Note: the PDK is modified. The flow below ran on IHP SG13G2 with a modified .lib file, in which the cells' delays, pin capacitances and power were randomly rescaled. The results are therefore not those of the original IHP SG13G2. The other PDK files (.lef, .gds, wire RC) are unchanged.

===== src/rtl/pam_mux_arbiter.sv =====
// Round-robin burst arbiter that drives the select of a shared PAM mux.
// Optional LOCK input (burst-limit hold) is enabled by defining PAM_ARB_LOCK_EN.
module pam_mux_arbiter #(
    parameter int Width    = 8,
    parameter int Depth    = 8,
    parameter int MaxBurst = 4
) (
    input  logic                     CLK,
    input  logic                     RST,
`ifdef PAM_ARB_LOCK_EN
    input  logic                     LOCK,
`endif
    input  logic [Depth-1:0]         REQ,
    input  logic                     READY_IN,
    output logic [$clog2(Depth)-1:0] SEL,
    output logic [Depth-1:0]         GNT,
    output logic                     VALID_OUT,
    output logic                     BUSY
);

    localparam int SW = $clog2(Depth);

    typedef enum logic {
        ST_IDLE  = 1'b0,
        ST_GRANT = 1'b1
    } state_t;

    // Width only documents the data path this arbiter steers; reject illegal sizing early.
    if (Width < 1 || Depth < 2 || Depth > 64 || MaxBurst < 1 || MaxBurst > 255) begin : g_param_check
        $error("pam_mux_arbiter: illegal parameter value");
    end

    state_t          r_state;
    state_t          w_next_state;
    logic [SW-1:0]   r_sel;
    logic [SW-1:0]   r_ptr;
    logic [Depth-1:0] r_gnt;
    logic [7:0]      r_beat_cnt;

    logic [SW-1:0]   w_winner;
    logic [SW-1:0]   w_sel_inc;
    logic            w_req_sel;
    logic            w_xfer;
    logic            w_at_limit;
    logic            w_lock;
    logic            w_release;

`ifdef PAM_ARB_LOCK_EN
    assign w_lock = LOCK;
`else
    assign w_lock = 1'b0;
`endif

    assign w_req_sel  = REQ[r_sel];
    assign w_xfer     = (r_state == ST_GRANT) && w_req_sel && READY_IN;
    assign w_at_limit = (r_beat_cnt == 8'(MaxBurst - 1));
    assign w_release  = (r_state == ST_GRANT) &&
                        (!w_req_sel || (w_xfer && w_at_limit && !w_lock));
    assign w_sel_inc  = (r_sel == SW'(Depth - 1)) ? '0 : r_sel + 1'b1;

    // Round-robin scan: first asserted request at or above the pointer, wrapping to 0.
    always_comb begin
        logic [SW-1:0] idx;
        logic          hit;
        w_winner = r_ptr;
        idx      = r_ptr;
        hit      = 1'b0;
        for (int k = 0; k < Depth; k++) begin
            if (!hit && REQ[idx]) begin
                w_winner = idx;
                hit      = 1'b1;
            end
            idx = (idx == SW'(Depth - 1)) ? '0 : idx + 1'b1;
        end
    end

    always_ff @(posedge CLK or posedge RST) begin
        if (RST) begin
            r_state <= ST_IDLE;
        end else begin
            r_state <= w_next_state;
        end
    end

    always_comb begin
        w_next_state = r_state;
        case (r_state)
            ST_IDLE:  if (|REQ)     w_next_state = ST_GRANT;
            ST_GRANT: if (w_release) w_next_state = ST_IDLE;
            default:                w_next_state = ST_IDLE;
        endcase
    end

    always_ff @(posedge CLK or posedge RST) begin
        if (RST) begin
            r_sel      <= '0;
            r_ptr      <= '0;
            r_gnt      <= '0;
            r_beat_cnt <= '0;
        end else if (r_state == ST_IDLE) begin
            if (|REQ) begin
                r_sel      <= w_winner;
                r_gnt      <= Depth'(1) << w_winner;
                r_beat_cnt <= '0;
            end
        end else if (w_release) begin
            r_ptr <= w_sel_inc;
            r_gnt <= '0;
        end else if (w_xfer) begin
            // Only reached at the limit when LOCK holds the grant: start a new burst window.
            r_beat_cnt <= w_at_limit ? 8'd0 : r_beat_cnt + 8'd1;
        end
    end

    always_comb begin
        VALID_OUT = 1'b0;
        BUSY      = 1'b0;
        if (r_state == ST_GRANT) begin
            VALID_OUT = w_req_sel;
            BUSY      = 1'b1;
        end
    end

    assign SEL = r_sel;
    assign GNT = r_gnt;

endmodule


===== config.mk =====
export PLATFORM = ihp-sg13g2
export DESIGN_NAME = pam_mux_arbiter
export DESIGN_NICKNAME = d
export VERILOG_FILES = /design/src/rtl/pam_mux_arbiter.sv
export SDC_FILE = /design/constraint.sdc
export NUM_CORES = 1
export LEC_CHECK = 0
export CORE_AREA = 22 22 132 135
export CTS_CLUSTER_DIAMETER = 200
export DETAILED_ROUTE_END_ITERATION = 8
export DIE_AREA = 0 0 154 157
export DONT_BUFFER_PORTS = 1
export HOLD_SLACK_MARGIN = 0.06
export LIB_FILES = /design/modified/sg13g2_stdcell_typ_1p20V_25C.lib
export REMOVE_ABC_BUFFERS = 1
export SLEW_MARGIN = 5
export SYNTH_ARGS = -nofsm -noshare
export SYNTH_HDL_FRONTEND = slang
export SYNTH_SLANG_ARGS = --single-unit

===== constraint.sdc =====
create_clock -name CLK -period 4.85 [get_ports CLK]
set_clock_uncertainty 0.05 [all_clocks]
set_input_delay 1.2125 -clock CLK [delete_from_list [all_inputs] [get_ports CLK]]
set_output_delay 1.2125 -clock CLK [all_outputs]
set_load 0.01 [all_outputs]

===== ihp-sg13g2_excerpts/config.mk =====
# Some lines of ihp-sg13g2/config.mk
# A value set with ?= is a default, which the design's own settings replace.
export DONT_USE_CELLS += \
sg13g2_lgcp_1 \
sg13g2_sighold \
sg13g2_slgcp_1 \
sg13g2_dfrbp_2
export MIN_ROUTING_LAYER    ?= Metal2
export MAX_ROUTING_LAYER    ?= Metal5

===== ihp-sg13g2_excerpts/tech.lef =====
# Some lines of ihp-sg13g2/lef/sg13g2_tech.lef
LAYER Metal1
  TYPE ROUTING ;
  DIRECTION HORIZONTAL ;
  PITCH 0.42 ;
  WIDTH 0.16 ;
END Metal1
LAYER Metal2
  TYPE ROUTING ;
  DIRECTION VERTICAL ;
  PITCH 0.48 ;
  WIDTH 0.20 ;
END Metal2
LAYER Metal3
  TYPE ROUTING ;
  DIRECTION HORIZONTAL ;
  PITCH 0.42 ;
  WIDTH 0.20 ;
END Metal3
LAYER Metal4
  TYPE ROUTING ;
  DIRECTION VERTICAL ;
  PITCH 0.48 ;
  WIDTH 0.20 ;
END Metal4
LAYER Metal5
  TYPE ROUTING ;
  DIRECTION HORIZONTAL ;
  PITCH 0.42 ;
  WIDTH 0.20 ;
END Metal5
# Some lines of ihp-sg13g2/lef/sg13g2_stdcell.lef
SITE CoreSite
  CLASS CORE ;
  SIZE 0.48 BY 3.78 ;
END CoreSite

===== ihp-sg13g2_excerpts/setRC.tcl =====
# Some lines of ihp-sg13g2/setRC.tcl
# Resistance in kohm and capacitance in pF, per um of wire. Final timing uses extracted values instead.
set_layer_rc -layer Metal2 -resistance 2.53519E-03 -capacitance 1.69121E-04
set_layer_rc -layer Metal3 -resistance 1.54329E-03 -capacitance 1.82832E-04
set_layer_rc -layer Metal4 -resistance 6.31424E-04 -capacitance 1.66454E-04
set_layer_rc -layer Metal5 -resistance 6.84051E-04 -capacitance 8.57431E-05
set_wire_rc -signal -resistance 2.07259E-03 -capacitance 1.73072E-04
set_wire_rc -clock -resistance 2.48603E-03 -capacitance 1.44812E-04

===== ihp-sg13g2_excerpts/modified/cells.lib =====
/* modified .lib: these are not the original PDK's values */
/* An excerpt, not the whole library; the values are the modified ones that the flow read. It holds,
   for a selection of cell families, the type with the most total area after synthesis of run 1. It
   also covers part of the worst setup path after layout of run 1. Some of that path's arcs have
   their delay table, with only the index points near the path's slews and loads. The other tables
   are samples, cut to their first index points. Other cells, attributes and tables are omitted. */
/* /design/modified/sg13g2_stdcell_typ_1p20V_25C.lib (modified) */
library (sg13g2_stdcell_typ_1p20V_25C) {
  delay_model : table_lookup;
  capacitive_load_unit (1,pf);
  leakage_power_unit : "1pW";
  time_unit : "1ns";
  voltage_unit : "1V";
  input_threshold_pct_fall : 50;
  input_threshold_pct_rise : 50;
  nom_voltage : 1.2;
  output_threshold_pct_fall : 50;
  output_threshold_pct_rise : 50;
  slew_lower_threshold_pct_fall : 20;
  slew_lower_threshold_pct_rise : 20;
  slew_upper_threshold_pct_fall : 80;
  slew_upper_threshold_pct_rise : 80;
  power_lut_template (POWER_7x7ds1) {
    variable_1 : input_transition_time;
    variable_2 : total_output_net_capacitance;
  }
  lu_table_template (TIMING_DELAY_7x7ds1) {
    variable_1 : input_net_transition;
    variable_2 : total_output_net_capacitance;
  }
  power_lut_template (passive_POWER_7x1ds1) {
    variable_1 : input_transition_time;
  }
  cell (sg13g2_a21oi_1) {
    area : 9.072;
    cell_leakage_power : 263.297;
    pin (Y) {
      direction : "output";
      function : "!((A1*A2)+B1)";
      max_capacitance : 0.3;
      timing () {
        related_pin : "A1";
        timing_sense : negative_unate;
        timing_type : combinational;
        cell_rise (TIMING_DELAY_7x7ds1) {
          index_1 ("0.0186, 0.0966");
          index_2 ("0.001, 0.0234");
          values ( \
            "0.0258006, 0.0982867", \
            "0.0399563, 0.116139" \
          );
        }
      }
    }
    pin (A1) {
      direction : "input";
      capacitance : 0.00313448;
    }
    pin (A2) {
      direction : "input";
      capacitance : 0.00317147;
    }
    pin (B1) {
      direction : "input";
      capacitance : 0.00299342;
    }
  }
  cell (sg13g2_and2_1) {
    area : 9.072;
    cell_leakage_power : 255.955;
    pin (X) {
      direction : "output";
      function : "(A*B)";
      max_capacitance : 0.3;
      timing () {
        related_pin : "B";
        timing_sense : positive_unate;
        timing_type : combinational;
        cell_fall (TIMING_DELAY_7x7ds1) {
          index_1 ("0.0186, 0.0966");
          index_2 ("0.001, 0.0234, 0.039");
          values ( \
            "0.0540714, 0.103809, 0.134656", \
            "0.085682, 0.136415, 0.167388" \
          );
        }
      }
    }
    pin (A) {
      direction : "input";
      capacitance : 0.00226288;
    }
    pin (B) {
      direction : "input";
      capacitance : 0.00225715;
    }
  }
  cell (sg13g2_buf_16) {
    area : 45.36;
    cell_leakage_power : 3227.96;
    pin (X) {
      direction : "output";
      function : "A";
      max_capacitance : 4.8;
      timing () {
        related_pin : "A";
        timing_sense : positive_unate;
        timing_type : combinational;
        cell_rise (TIMING_DELAY_7x7ds1) {
          index_1 ("0.0186, 0.0966");
          index_2 ("0.001, 0.3744, 0.624");
          values ( \
            "0.0402981, 0.0935582, 0.125282", \
            "0.0673992, 0.121519, 0.153176" \
          );
        }
      }
    }
    pin (A) {
      direction : "input";
      capacitance : 0.0156859;
    }
  }
  cell (sg13g2_dfrbpq_1) {
    area : 48.9888;
    cell_leakage_power : 1158.87;
    pin (Q) {
      direction : "output";
      function : "IQ";
      max_capacitance : 0.3;
      timing () {
        related_pin : "CLK";
        timing_sense : non_unate;
        timing_type : rising_edge;
        cell_rise (TIMING_DELAY_7x7ds1) {
          index_1 ("0.0186, 0.0966, 0.174");
          index_2 ("0.001, 0.0234, 0.039");
          values ( \
            "0.0937872, 0.132934, 0.158923", \
            "0.11633, 0.155821, 0.18188", \
            "0.131731, 0.17115, 0.197203" \
          );
        }
      }
    }
    pin (CLK) {
      direction : "input";
      capacitance : 0.00224344;
      internal_power () {
        rise_power (passive_POWER_7x1ds1) {
          index_1 ("0.0186, 0.0966, 0.174");
          values ( \
            "0.00695948, 0.00671611, 0.00673275" \
          );
        }
      }
    }
    pin (D) {
      direction : "input";
      capacitance : 0.00114989;
    }
    pin (RESET_B) {
      direction : "input";
      capacitance : 0.00412019;
    }
    ff (IQ,IQN) {
      clear : "RESET_B'";
      clocked_on : "CLK";
      next_state : "D";
    }
  }
  cell (sg13g2_inv_1) {
    area : 5.4432;
    cell_leakage_power : 166.958;
    pin (Y) {
      direction : "output";
      function : "!(A)";
      max_capacitance : 0.3;
      timing () {
        related_pin : "A";
        timing_sense : negative_unate;
        timing_type : combinational;
        cell_rise (TIMING_DELAY_7x7ds1) {
          index_1 ("0.0186, 0.0966");
          index_2 ("0.001, 0.0234, 0.039");
          values ( \
            "0.0119275, 0.0492402, 0.0743195", \
            "0.0231034, 0.0738798, 0.0999584" \
          );
        }
      }
    }
    pin (A) {
      direction : "input";
      capacitance : 0.00278143;
    }
  }
  cell (sg13g2_mux2_1) {
    area : 18.144;
    pin (X) {
      direction : "output";
      function : "(!S*A0)+(S*A1)";
      max_capacitance : 0.3;
      timing () {
        related_pin : "A1";
        timing_sense : positive_unate;
        timing_type : combinational;
        cell_fall (TIMING_DELAY_7x7ds1) {
          index_1 ("0.0186, 0.0966");
          index_2 ("0.001, 0.0234");
          values ( \
            "0.0882641, 0.156309", \
            "0.117094, 0.186038" \
          );
        }
      }
    }
    pin (A0) {
      direction : "input";
      capacitance : 0.0030308;
    }
    pin (A1) {
      direction : "input";
      capacitance : 0.00314422;
    }
    pin (S) {
      direction : "input";
      capacitance : 0.00550484;
    }
  }
  cell (sg13g2_mux4_1) {
    area : 38.1024;
    cell_leakage_power : 618.417;
    pin (X) {
      direction : "output";
      function : "(A0*(!S0*!S1))+(A1*(S0*!S1))+(A2*(!S0*S1))+(A3*(S0*S1))";
      max_capacitance : 0.3;
      timing () {
        related_pin : "A3";
        timing_sense : positive_unate;
        timing_type : combinational;
        cell_fall (TIMING_DELAY_7x7ds1) {
          index_1 ("0.0186, 0.0966, 0.174");
          index_2 ("0.001, 0.0234, 0.039");
          values ( \
            "0.156198, 0.229858, 0.266295", \
            "0.184027, 0.257559, 0.294231", \
            "0.206703, 0.280731, 0.317239" \
          );
        }
      }
      internal_power () {
        related_pin : "S1";
        rise_power (POWER_7x7ds1) {
          index_1 ("0.0186, 0.0966");
          index_2 ("0.001, 0.0234, 0.039");
          values ( \
            "0.00468498, 0.00487347, 0.00490226", \
            "0.00486982, 0.00509813, 0.00511312" \
          );
        }
      }
    }
    pin (A0) {
      direction : "input";
      capacitance : 0.00303282;
    }
    pin (A1) {
      direction : "input";
      capacitance : 0.00300812;
    }
    pin (A2) {
      direction : "input";
      capacitance : 0.00303134;
    }
    pin (A3) {
      direction : "input";
      capacitance : 0.00309866;
    }
    pin (S0) {
      direction : "input";
      capacitance : 0.00899117;
    }
    pin (S1) {
      direction : "input";
      capacitance : 0.00546967;
    }
  }
  cell (sg13g2_nand2_1) {
    area : 7.2576;
    cell_leakage_power : 170.616;
    pin (Y) {
      direction : "output";
      function : "!(A*B)";
      max_capacitance : 0.3;
      timing () {
        related_pin : "A";
        timing_sense : negative_unate;
        timing_type : combinational;
        cell_rise (TIMING_DELAY_7x7ds1) {
          index_1 ("0.0186, 0.0966");
          index_2 ("0.001, 0.0234, 0.039");
          values ( \
            "0.0136308, 0.0521162, 0.0780576", \
            "0.0262234, 0.0777078, 0.104575" \
          );
        }
      }
    }
    pin (A) {
      direction : "input";
      capacitance : 0.00291479;
    }
    pin (B) {
      direction : "input";
      capacitance : 0.0030079;
    }
  }
  cell (sg13g2_nor2_1) {
    area : 7.2576;
    cell_leakage_power : 211.455;
    pin (Y) {
      direction : "output";
      function : "!(A+B)";
      max_capacitance : 0.3;
      timing () {
        related_pin : "A";
        timing_sense : negative_unate;
        timing_type : combinational;
        cell_rise (TIMING_DELAY_7x7ds1) {
          index_1 ("0.0186, 0.0966, 0.174");
          index_2 ("0.001, 0.0234");
          values ( \
            "0.0343973, 0.141792", \
            "0.0538007, 0.167313", \
            "0.0643438, 0.189581" \
          );
        }
      }
    }
    pin (A) {
      direction : "input";
      capacitance : 0.00264539;
    }
    pin (B) {
      direction : "input";
      capacitance : 0.00253958;
    }
  }
  cell (sg13g2_o21ai_1) {
    area : 9.072;
    cell_leakage_power : 292.538;
    pin (Y) {
      direction : "output";
      function : "!((A1+A2)*B1)";
      max_capacitance : 0.3;
      timing () {
        related_pin : "A1";
        timing_sense : negative_unate;
        timing_type : combinational;
        cell_rise (TIMING_DELAY_7x7ds1) {
          index_1 ("0.0186, 0.0966, 0.174");
          index_2 ("0.001, 0.0234, 0.039");
          values ( \
            "0.0481259, 0.161011, 0.238308", \
            "0.0686508, 0.184343, 0.261844", \
            "0.0819965, 0.204311, 0.282095" \
          );
        }
      }
      internal_power () {
        related_pin : "B1";
        rise_power (POWER_7x7ds1) {
          index_1 ("0.0186, 0.0966");
          index_2 ("0.001, 0.0234, 0.039");
          values ( \
            "0.00136365, 0.00177718, 0.00177104", \
            "0.00124016, 0.00158713, 0.0016185" \
          );
        }
      }
    }
    pin (A1) {
      direction : "input";
      capacitance : 0.00377614;
    }
    pin (A2) {
      direction : "input";
      capacitance : 0.00374147;
    }
    pin (B1) {
      direction : "input";
      capacitance : 0.00359479;
    }
  }
  cell (sg13g2_or4_1) {
    area : 14.5152;
    cell_leakage_power : 240.771;
    pin (X) {
      direction : "output";
      function : "(A+B+C+D)";
      max_capacitance : 0.3;
      timing () {
        related_pin : "A";
        timing_sense : positive_unate;
        timing_type : combinational;
        cell_rise (TIMING_DELAY_7x7ds1) {
          index_1 ("0.0186, 0.0966");
          index_2 ("0.001, 0.0234, 0.039");
          values ( \
            "0.0695765, 0.141307, 0.186817", \
            "0.113949, 0.185522, 0.231048" \
          );
        }
      }
    }
    pin (A) {
      direction : "input";
      capacitance : 0.00235494;
    }
    pin (B) {
      direction : "input";
      capacitance : 0.00227241;
    }
    pin (C) {
      direction : "input";
      capacitance : 0.00224259;
    }
    pin (D) {
      direction : "input";
      capacitance : 0.00216788;
    }
  }
  cell (sg13g2_xor2_1) {
    area : 14.5152;
    cell_leakage_power : 271.681;
    pin (X) {
      direction : "output";
      function : "(A^B)";
      max_capacitance : 0.3;
      timing () {
        related_pin : "A";
        timing_sense : non_unate;
        timing_type : combinational;
        cell_rise (TIMING_DELAY_7x7ds1) {
          index_1 ("0.0186, 0.0966");
          index_2 ("0.001, 0.0234, 0.039");
          values ( \
            "0.0557899, 0.181134, 0.266981", \
            "0.0829726, 0.212579, 0.298706" \
          );
        }
      }
    }
    pin (A) {
      direction : "input";
      capacitance : 0.0064347;
    }
    pin (B) {
      direction : "input";
      capacitance : 0.00575188;
    }
  }
}

# results with the modified .lib
# == Yosys cells after proc, flatten, opt, wreduce, memory -nomap -nowiden ==
# Index checks and enable logic that the tools add are counted.
# W data, S select, Z words.
# totals
output_inout_bits,13
ff_bits,23
# classes
shifts,1
magnitude_cmp,9
mux,53
reduce_logical,26
bitwise,1
n_addsub,9
n_eq_ne,12
# op_table
op,n
$mux W8,8
$mux W3,15
$lt A3 B4 Y1 const B,9
$bmux W1 S3,9
$add A3 B1 Y3 const B,8
$eq A3 B3 Y1 const B,8
$mux W1,20
$logic_and A1 B1 Y1,11
$add A8 B1 Y8 const B,1
$eq A8 B2 Y1 const B,1
$logic_not A1 Y1,8
$reduce_or A8 Y1,1
$shl A1 B3 Y8 const A,1
$reduce_and A2 Y1,3
$ne A2 B1 Y1 const B,2
$reduce_and A3 Y1,1
$ne A2 B2 Y1 const B,1
$pmux W1 S2,1
$reduce_bool A2 Y1,1
$logic_or A1 B1 Y1,1
$not A1 Y1,1

# == Longest topological paths before layout ==
# Gate-level depths: netlist of run 1.
# logic_depth
ltp_word,27
depth_mapped,12
mapped_depth_nobuf,8

# == Least setup slack after synthesis of run 1 ==
# Ideal clock, no wire load.
# synth_path
path_kind,input to output
from,input REQ[5]
to,output VALID_OUT
slack_ns,1.951
cell_stages,4
path_buffers,1
required_ns,3.588
arrival_ns,1.637
cell_sequence,buf_4 > mux4_1 > mux2_1 > and2_1
# synth_via
elab_chain_cells,3
# synth_rtl
item,line_no,rtl
start: declaration,13,"input logic [Depth-1:0] REQ,"
$bmux W1 S3,54,assign w_req_sel = REQ[r_sel];
$mux W1 (not written as such),54,
$mux W1,118,if (r_state == ST_GRANT) begin
end: declaration,17,"output logic VALID_OUT,"
# Every way passes these cells. The select of a mux whose other input is x is not followed.

# == Worst setup path in the final report of run 1 ==
# layout_path
from,input REQ[7]
to,output VALID_OUT
# Same word-level chain as after synthesis.

# == Use of the excerpt's cells after synthesis of run 1 ==
# synth_cell_usage
lib_cell,n,area_um2
dfrbpq_1,23,1126.7
mux4_1,9,342.9
o21ai_1,21,190.5
mux2_1,9,163.3
nand2_1,21,152.4
a21oi_1,14,127.0
nor2_1,15,108.9
buf_16,2,90.7
xor2_1,6,87.1
and2_1,8,72.6
inv_1,8,43.5
or4_1,2,29.0
other types (23),86,1106.7
all cells,224,3641.4

# == Worst setup path after layout of run 1, arc by arc ==
# Extracted parasitics: loads include the wires, and delays are computed at the effective capacitance, not at the whole load.
# layout_path_start
path_kind,input to output
input_arrival_ns,1.2125
# layout_path_arcs
lib_cell,pins,edge_in_out,wire_delay_in_ns,in_slew_ns,fanout,load_cap_pF,arc_delay_ns,t_out_ns
mux4_1,A3 to X,fall to fall,0.0005,0.0010,1,0.0066,0.1684,1.3814
mux2_1,A1 to X,fall to fall,0.0001,0.0444,4,0.0223,0.1625,1.5440
and2_1,B to X,fall to fall,0.0006,0.0859,1,0.0141,0.1108,1.6554
# layout_path_end
arrival_ns,1.6556
required_ns,3.5875
slack_ns,1.9319

# results with the modified .lib
==> results.py, run 1 <==
metrics = {
    "route": {
        "drt_iter0_markers": 102,
        "ant_nets": 0,
        "detail_route.first_pass.iterations": 4,
        "avgViaCountPerCell": 6.95,
        "vias": 1592,
        "wl_mm": 6.67,
        "routed-wl-metal3_mm": 3.29,
        "drc": 0,
        "wl_metal2_mm": 3.35,
        "wire_per_inst_um": 29.1,
        "wl_metal4_um": 28,
    },
    "cts": {
        "worstSkewPairLatency_ns": 0.13,
        "clockBufferDepth": 2,
        "cts.clk_slew.worst_paths_ns": 0.03,
        "postCtsHoldBufs": 0,
        "numCtsBuffers": 5,
        "tritoncts": "built",
        "clockRootBuffer": "buf_4",
        "clock_sinks": 23,
        "cts_setup_buffers": 0,
        "htreeDepth": 2,
        "cts_resized": 0,
    },
    "final_layout": {
        "multi_input_area_um2": 2190,
        "nFillCells": 823,
        "num_antenna_cells": 0,
        "layout-drive-gt1-share": 0.0917,
        "finalNetCount": 241,
        "syn_to_final_growth_pct": -2.34,
        "fin_cells": 229,
        "seqCellArea_um2": 1130,
    },
    "sta": {
        "finalSetupViolations": 0,
        "grt_setup_unrepaired": "no",
        "timing.fmax_ghz": 0.343,
        "hold_violations": 0,
        "fanout_violations": 0,
        "fin_crit_ns": 2.92,
        "final.period_utilization": 0.602,
        "relSlewSlack": 0.889,
        "setup_tns_ns": 0,
        "drv_slew": 0,
        "worst_slew_pin_slew_ns": 0.278,
        "whs_ns": 0.135,
    },
    "pwr": {
        "switchingPower_w": 0.000423,
        "seqPwrFrac": 0.283,
        "swShare": 0.464,
        "p_int_w": 0.000487,
        "p_per_area_nw_per_um2": 256,
        "pwr-share-comb": 0.624,
        "p_leak_nw": 725,
        "clockPowerShare": 0.093,
        "peakVddDrop_mv": 1.96,
    },
    "floorplanning": {
        "dieArea_um2": 24200,
        "die_width_um": 154,
        "start_util": 0.302,
        "io_pins": 24,
        "die_height_um": 157,
        "tapCellCount": 0,
        "core_area_um2": 12000,
        "num_rows": 29,
    },
    "global_route": {
        "grt_overflow": 0,
        "grt_pass1_wl_mm": 10.3,
        "track_usage": 0.0370,
        "grt_max_degree": 10,
        "grt_pass1_vias": 1656,
        "antenna_found_initial": 0,
    },
    "place": {
        "finalWeightedCongestion": 0.522,
        "dp_hpwl_mm": 5.33,
        "dp.cells": 223,
        "numPortBuffers": 0,
    },
    "critical_path": {
        "cp-end-kind": "output pin",
        "critPathBufInv": 0,
        "arrival_ns": 1.66,
        "start_kind": "primary input",
        "crit_required_ns": 3.59,
        "path_class": "primary input to output pin",
        "path_max_fanout": 8,
        "cpPeakStageDelay_ns": 0.17,
        "crit_family": "multiplexers",
        "cp_cell_sequence": "mux4_1 -> mux2_1 -> and2_1",
        "cpMaxStageDelayCell": "mux4_1",
    },
    "logic_synthesis": {
        "yosysSeqAreaShare": 0.309,
        "avgSynthCellArea_um2": 16.3,
        "syn_inst": 224,
        "synth_area_um2": 3640,
        "netlist-cell-type-count": 35,
        "yosys_warnings": 1,
        "synth-seq-cells": 23,
    },
    "outcome": {
        "status": "completed",
    },
    "worst_hold_path": {
        "hp-class": "register to register",
    },
    "flow_run": {
        "cap_violations": 0,
    },
}
==> per-layer routing <==
| metal | share of wire | vias to the layer above | GRT usage |
|---|---|---|---|
| Metal3 | 0.49 | 8 | 0.0655 |
| Metal4 | 0.0042 | 0 | 0 |
| Metal2 | 0.50 | 743 | 0.0844 |
| Metal5 | 0 | - | 0 |
| Metal1 | - | 841 | - |
==> cells in the mapped netlist, drive strengths merged <==
cell    number  share of area
and3         1         0.0035
nand2       21          0.042
buf         15          0.074
a21o         8          0.028
o21ai       21          0.052
xor2         6          0.024
a21oi       14          0.035
inv         10          0.016
mux4         9          0.094
nor3         2         0.0050
or3          2         0.0075
nand3b       6          0.021
a221oi       6          0.024
nand2b       5          0.012
nand4        2         0.0060
and2         9          0.023
xnor2        5          0.020
mux2        20           0.11
a22oi        3         0.0089
nor2b        7          0.017
nor2        15          0.030
nand3        5          0.012
or4          2         0.0080
and4         2         0.0080
nor4         3         0.0090
or2          2         0.0050
dfrbpq      23           0.31
==> area by class of cell <==
cell class | instances | area share
clock buffer | 6 | 0.0230
sequential | 23 | 0.317
multi-input combinational | 176 | 0.615
inverter | 10 | 0.0163
timing repair buffer | 14 | 0.0286
==> power by group through the flow <==
stage	Sequential, W	Clock, W	Combinational, W
after CTS	0.000261	0.0000875	0.000564
after floorplan	0.000269	0	0.000408
after global placement	0.000263	0	0.000551
final	0.000257	0.0000849	0.000568
after global routing	0.000265	0.0000929	0.000616
after detailed placement	0.000262	0	0.000562
==> kinds of logic after synthesis <==
group           share of synthesized area
flops                               0.309
mux                                 0.199
xor+xnor                           0.0438
buf+inv                            0.0897
compound gates                      0.148
simple gates                        0.210
==> worst paths after layout <==
kind                            startpoint             to  slack, ns  cells past startpoint
worst min register to register      GNT[1]         GNT[1]       0.13                      2
min in group asynchronous              RST  r_beat_cnt[6]       1.26                      2
worst max-delay path                REQ[7]      VALID_OUT       1.93                      3
worst max register to register    r_ptr[1]         GNT[7]       2.94                     11
max in group asynchronous              RST  r_beat_cnt[2]       3.32                      3
worst min-delay path                GNT[1]         GNT[1]       0.13                      2
==> metrics by stage <==
| stage | util | setup slack [ns] | total power (W) | area, um2 |
|---|---|---|---|---|
| after floorplan | - | 2.01 | 0.000677 | 3370 |
| after global placement | 0.288 | 1.92 | 0.000813 | 3470 |
| after detailed placement | 0.288 | 1.92 | 0.000824 | 3470 |
| after CTS | 0.295 | 1.92 | 0.000913 | 3560 |
| after global routing | 0.295 | 1.90 | 0.000974 | 3560 |
| final | 0.295 | 1.93 | 0.000910 | 3560 |
==> state kept, by name, summed over array words and instances, names as in the netlist <==
register,flops
r_state,1
r_beat_cnt,8
GNT,8
r_ptr,3
SEL,3
==> worst min-delay path, stage by stage (launching register included) <==
cell and delay (ns):
dfrbpq_1 0.12, nand2_1 0.02, o21ai_1 0.02
==> cell usage in the layout, fill, tap and decap left out, types with 3 or more instances in the layout <==
cell | netlist | final
dfrbpq_1 | 23 | 23
nand2_1 | 21 | 21
o21ai_1 | 21 | 21
nor2_1 | 15 | 15
a21oi_1 | 14 | 14
buf_1 | 1 | 14
mux2_2 | 11 | 11
mux4_1 | 9 | 9
mux2_1 | 9 | 9
inv_1 | 8 | 8
and2_1 | 8 | 8
a21o_1 | 8 | 8
nor2b_1 | 7 | 7
xor2_1 | 6 | 6
nand3b_1 | 6 | 6
a221oi_1 | 6 | 6
nand2b_1 | 5 | 5
xnor2_1 | 5 | 5
nand3_1 | 5 | 5
buf_4 | 6 | 5
nor4_1 | 3 | 3
a22oi_1 | 3 | 3
Power figures use the tool's default switching activity.
==> run 2, diff against run 1 <==
ABC_AREA = 1   (was not set)
CORE_AREA = 22 22 129 132   (was 22 22 132 135)
DIE_AREA = 0 0 151 154   (was 0 0 154 157)
clock period = 2.89 ns   (was 4.85 ns; I/O delays follow)
# results with the modified .lib
==> results.py, run 2 <==
metrics = {
    "logic_synthesis": {
        "synth-seq-cells": 23,
        "yosys_warnings": 1,
        "yosysMostFrequentCell": "nand2_1",
        "avgSynthCellArea_um2": 11.9,
        "netlist-cell-type-count": 24,
        "ys_top_cells_by_count": "88 x nand2_1, 36 x inv_1, 29 x nand2_2",
        "synthFlopType": "dfrbpq_1",
        "synth_area_leader_cell": "dfrbpq_1",
        "yosysSeqAreaShare": 0.328,
        "synth_top_cell_area_share": 0.328,
        "synth_area_um2": 3430,
        "syn_inst": 289,
        "synth_area_leaders": "dfrbpq_1 33%, nand2_1 19%, nand2_2 9.2%",
    },
    "cts": {
        "clockBufferDepth": 2,
        "numCtsBuffers": 5,
        "cts.clk_slew.worst_paths_ns": 0.03,
        "tritoncts": "built",
        "postCtsHoldBufs": 0,
        "htreeDepth": 2,
        "clock_sinks": 23,
        "cts_setup_buffers": 0,
        "clockRootBuffer": "buf_4",
        "cts_resized": 0,
        "worstSkewPairLatency_ns": 0.13,
    },
    "floorplanning": {
        "num_rows": 28,
        "start_util": 0.305,
        "dieArea_um2": 23300,
        "core_area_um2": 11300,
        "die_height_um": 154,
        "tapCellCount": 0,
        "io_pins": 24,
        "die_width_um": 151,
    },
    "route": {
        "wl_metal4_um": 110,
        "vias": 1771,
        "wl_metal2_mm": 3.77,
        "ant_nets": 0,
        "routed-wl-metal3_mm": 2.42,
        "drc": 0,
        "maxUsedRoutingLayer": "Metal4",
        "drt_iter0_markers": 85,
        "wire_per_inst_um": 21.0,
        "wl_mm": 6.30,
        "detail_route.first_pass.iterations": 4,
        "avgViaCountPerCell": 5.90,
    },
    "place": {
        "finalWeightedCongestion": 0.475,
        "dp_hpwl_mm": 5.27,
        "numPortBuffers": 0,
    },
    "critical_path": {
        "reg2regPathDepth": 20,
        "ff2ff_setup_slack_ns": 1.66,
        "path_class": "primary input to output pin",
        "path_max_fanout": 4,
        "startpoint": "REQ[5]",
        "reg2reg_from": "r_ptr[0]",
        "crit_required_ns": 2.12,
        "arrival_ns": 1.01,
        "reg2reg_to": "GNT[6]",
        "crit_end": "VALID_OUT",
        "start_kind": "primary input",
        "cp-end-kind": "output pin",
    },
    "worst_hold_path": {
        "hp-class": "register to register",
        "min_path_cells": 2,
        "min-delay-start": "r_beat_cnt[1]",
    },
    "sta": {
        "fanout_violations": 0,
        "drv_slew": 0,
        "relSlewSlack": 0.903,
        "fin_crit_ns": 1.79,
        "hold_violations": 0,
        "timing.fmax_ghz": 0.560,
        "whs_ns": 0.113,
        "finalSetupViolations": 0,
        "worst_slew_pin_slew_ns": 0.243,
        "setup_tns_ns": 0,
        "grt_setup_unrepaired": "no",
        "final.period_utilization": 0.618,
    },
    "final_layout": {
        "syn_to_final_growth_pct": 0.898,
        "layout_common_cells": "88 x nand2_1, 36 x inv_1, 29 x nand2_2",
        "nFillCells": 799,
        "finalNetCount": 312,
        "layout-drive-gt1-share": 0.173,
        "num_antenna_cells": 0,
        "mostFrequentLayoutCell": "nand2_1",
    },
    "flow_run": {
        "cap_violations": 0,
    },
    "outcome": {
        "status": "completed",
    },
    "global_route": {
        "grt_pass1_vias": 1736,
        "antenna_found_initial": 0,
        "track_usage": 0.0389,
        "grt_overflow": 0,
        "grt_max_degree": 9,
        "grt_pass1_wl_mm": 10.4,
    },
}
-- run 2: layout make-up --
class                   instances  area (um2)  share of cell area
multi-input cells             219        1940               0.560
repair buffers                 10        72.6              0.0209
flip-flops and latches         23        1130               0.325
clock buffers                   6        81.6              0.0236
inverters                      42         243              0.0702
-- run 2: cells by family after synthesis --
family	count (synthesis)	synth area share
AND/OR/NAND/NOR	181	0.453
buffers and inverters	47	0.107
AO/OA/AOI/OAI	36	0.104
flip-flops	23	0.328
XOR/XNOR	2	0.00845
-- run 2: how the worst min path moves through the flow --
| stage | slack (ns) | endpoint |
|---|---|---|
| CTS | 0.12 | r_beat_cnt[1] |
| finish | 0.11 | r_beat_cnt[1] |
| detailed placement | 0.11 | r_beat_cnt[1] |
| global route | 0.12 | r_beat_cnt[1] |
| global placement | 0.11 | r_beat_cnt[1] |
| floorplan | 0.10 | r_beat_cnt[1] |
-- run 2: worst max-delay path, stage by stage --
cell	delay, ns
inv_1	0.01
a21oi_1	0.03
o21ai_1	0.04
nand3_1	0.03
inv_1	0.02
nor3_1	0.16
-- run 2: metal layers --
metal,track usage,vias to the layer above
Metal3,0.0535,39
Metal1,-,959
Metal5,0,-
Metal2,0.108,773
Metal4,0,0
-- run 2: metrics by stage --
step | cells | setup slack (ns) | util | area (um2)
after global routing | 300 | 1.04 | 0.307 | 3470
after detailed placement | 294 | 1.08 | 0.300 | 3380
after CTS | 300 | 1.08 | 0.307 | 3470
after global placement | 294 | 1.07 | 0.300 | 3380
final | 300 | 1.10 | 0.307 | 3470
after floorplan | 284 | 1.17 | - | 3310
Power of run 2 is left out: the tool's default activity adds up to more than one toggle a clock period on the data nets, which glitch-free logic cannot reach.
==> run 3, diff against run 2 <==
clock period = 1.84 ns   (was 2.89 ns; I/O delays follow)
# results with the modified .lib
==> results.py, run 3 (synthesis results as in run 2) <==
metrics = {
    "outcome": {
        "status": "completed",
    },
    "sta": {
        "fin_crit_ns": 1.27,
        "worst_slew_pin_slew_ns": 0.248,
        "setup_ws_ns": 0.568,
        "hold_violations": 0,
        "timing.fmax_ghz": 0.786,
        "grt_setup_unrepaired": "no",
        "fanout_violations": 0,
        "relSlewSlack": 0.901,
        "drv_slew": 0,
        "setup_tns_ns": 0,
        "final.period_utilization": 0.691,
        "finalSetupViolations": 0,
    },
    "worst_hold_path": {
        "min_path_cells": 2,
        "hp-class": "register to register",
        "hold_end": "r_beat_cnt[1]",
        "min-delay-start": "r_beat_cnt[1]",
    },
    "cts": {
        "worstSkewPairLatency_ns": 0.13,
        "cts_resized": 0,
        "postCtsHoldBufs": 0,
        "clockRootBuffer": "buf_4",
        "tritoncts": "built",
        "cts.clk_slew.worst_paths_ns": 0.03,
        "htreeDepth": 2,
        "cts_setup_buffers": 0,
        "clockBufferDepth": 2,
        "clock_sinks": 23,
        "numCtsBuffers": 5,
    },
    "floorplanning": {
        "core_area_um2": 11300,
        "io_pins": 24,
        "dieArea_um2": 23300,
        "die_height_um": 154,
        "num_rows": 28,
        "die_width_um": 151,
        "start_util": 0.305,
        "tapCellCount": 0,
    },
    "final_layout": {
        "layout-drive-gt1-share": 0.176,
        "final_core_util": 0.308,
        "num_antenna_cells": 0,
        "fin_area_um2": 3470,
        "finalNetCount": 313,
        "layout_common_cells": "88 x nand2_1, 36 x inv_1, 29 x nand2_2",
        "syn_to_final_growth_pct": 1.16,
        "mostFrequentLayoutCell": "nand2_1",
    },
    "critical_path": {
        "critPathBufInv": 6,
        "crit_family": "simple AND/OR/NAND/NOR gates",
        "reg2reg_to": "GNT[6]",
        "start_kind": "register",
        "critical_path.most_common_cell": "nand2_2",
        "path_class": "register to register",
        "cpMaxStageDelayCell": "dfrbpq_1",
        "path_max_fanout": 7,
        "ff2ff_setup_slack_ns": 0.57,
        "crit_required_ns": 1.85,
        "cp_cell_sequence": "buf_2 -> buf_1 -> nand2_2 -> o21ai_1 -> inv_1 -> nand2_2 -> nand2_2 -> nor2_2 -> nand2_2 -> inv_1 -> nor2b_2 -> nand4_1 -> o21ai_1 -> inv_1 -> nand2_2 -> nand3_1 -> inv_2 -> nand2_1 -> nand2_1",
        "cp-end-kind": "register",
        "reg2regPathDepth": 19,
        "reg2reg_from": "r_ptr[0]",
        "arrival_ns": 1.28,
        "cpPeakStageDelay_ns": 0.15,
    },
    "global_route": {
        "grt_pass1_vias": 1721,
        "antenna_found_initial": 0,
        "track_usage": 0.0391,
        "grt_pass1_wl_mm": 10.4,
        "grt_max_degree": 9,
        "grt_overflow": 0,
    },
    "route": {
        "drt_iter0_markers": 83,
        "avgViaCountPerCell": 5.89,
        "detail_route.first_pass.iterations": 4,
        "wire_per_inst_um": 20.7,
        "ant_nets": 0,
        "wl_mm": 6.24,
        "drc": 0,
        "vias": 1773,
    },
    "place": {
        "finalWeightedCongestion": 0.475,
        "dp_hpwl_mm": 5.28,
        "place_area_um2": 3390,
        "numPortBuffers": 0,
        "post-place-ws_ns": 0.499,
    },
    "flow_run": {
        "cap_violations": 0,
    },
}
-- run 3: how the worst max path moves through the flow --
stage               startpoint   endpoint  slack (ns)  cells after the start
floorplan               REQ[7]     GNT[1]        0.62                     20
global placement        REQ[2]     GNT[2]        0.51                     15
detailed placement      REQ[5]     GNT[4]        0.50                     18
CTS                     SEL[0]  VALID_OUT        0.56                      7
global route          r_ptr[0]     GNT[6]        0.45                     19
finish                r_ptr[0]     GNT[6]        0.57                     19
-- run 3: worst register-to-register path, stage by stage, from the launching register on --
cell and delay (ns):
dfrbpq_1 0.15, buf_2 0.09, buf_1 0.10, nand2_2 0.04, o21ai_1 0.10, inv_1 0.04, nand2_2 0.03, nand2_2 0.03
nor2_2 0.06, nand2_2 0.04, inv_1 0.02, nor2b_2 0.09, nand4_1 0.12, o21ai_1 0.05, inv_1 0.03, nand2_2 0.02
nand3_1 0.06, inv_2 0.03, nand2_1 0.03, nand2_1 0.02
-- run 3: area by class of cell --
class	count	area (um2)
multi-input cells	219	1940
flip-flops and latches	23	1130
inverters	42	243
repair buffers	11	81.6
fillers	808	7800
clock buffers	6	81.6
-- run 3: metal layers --
metal | wire [um] | GRT usage | vias up
Metal4 | 98 | 0 | 2
Metal1 | - | - | 960
Metal3 | 2380 | 0.0530 | 28
Metal2 | 3760 | 0.109 | 783
Metal5 | 7 | 0 | -
-- run 3: through the flow --
| step | instances | hold slack [ns] |
|---|---|---|
| detailed placement | 295 | 0.110 |
| CTS | 301 | 0.115 |
| global route | 301 | 0.123 |
| floorplan | 284 | 0.103 |
| finish | 301 | 0.114 |
| global placement | 295 | 0.109 |
Power of run 3 is left out for the same reason.
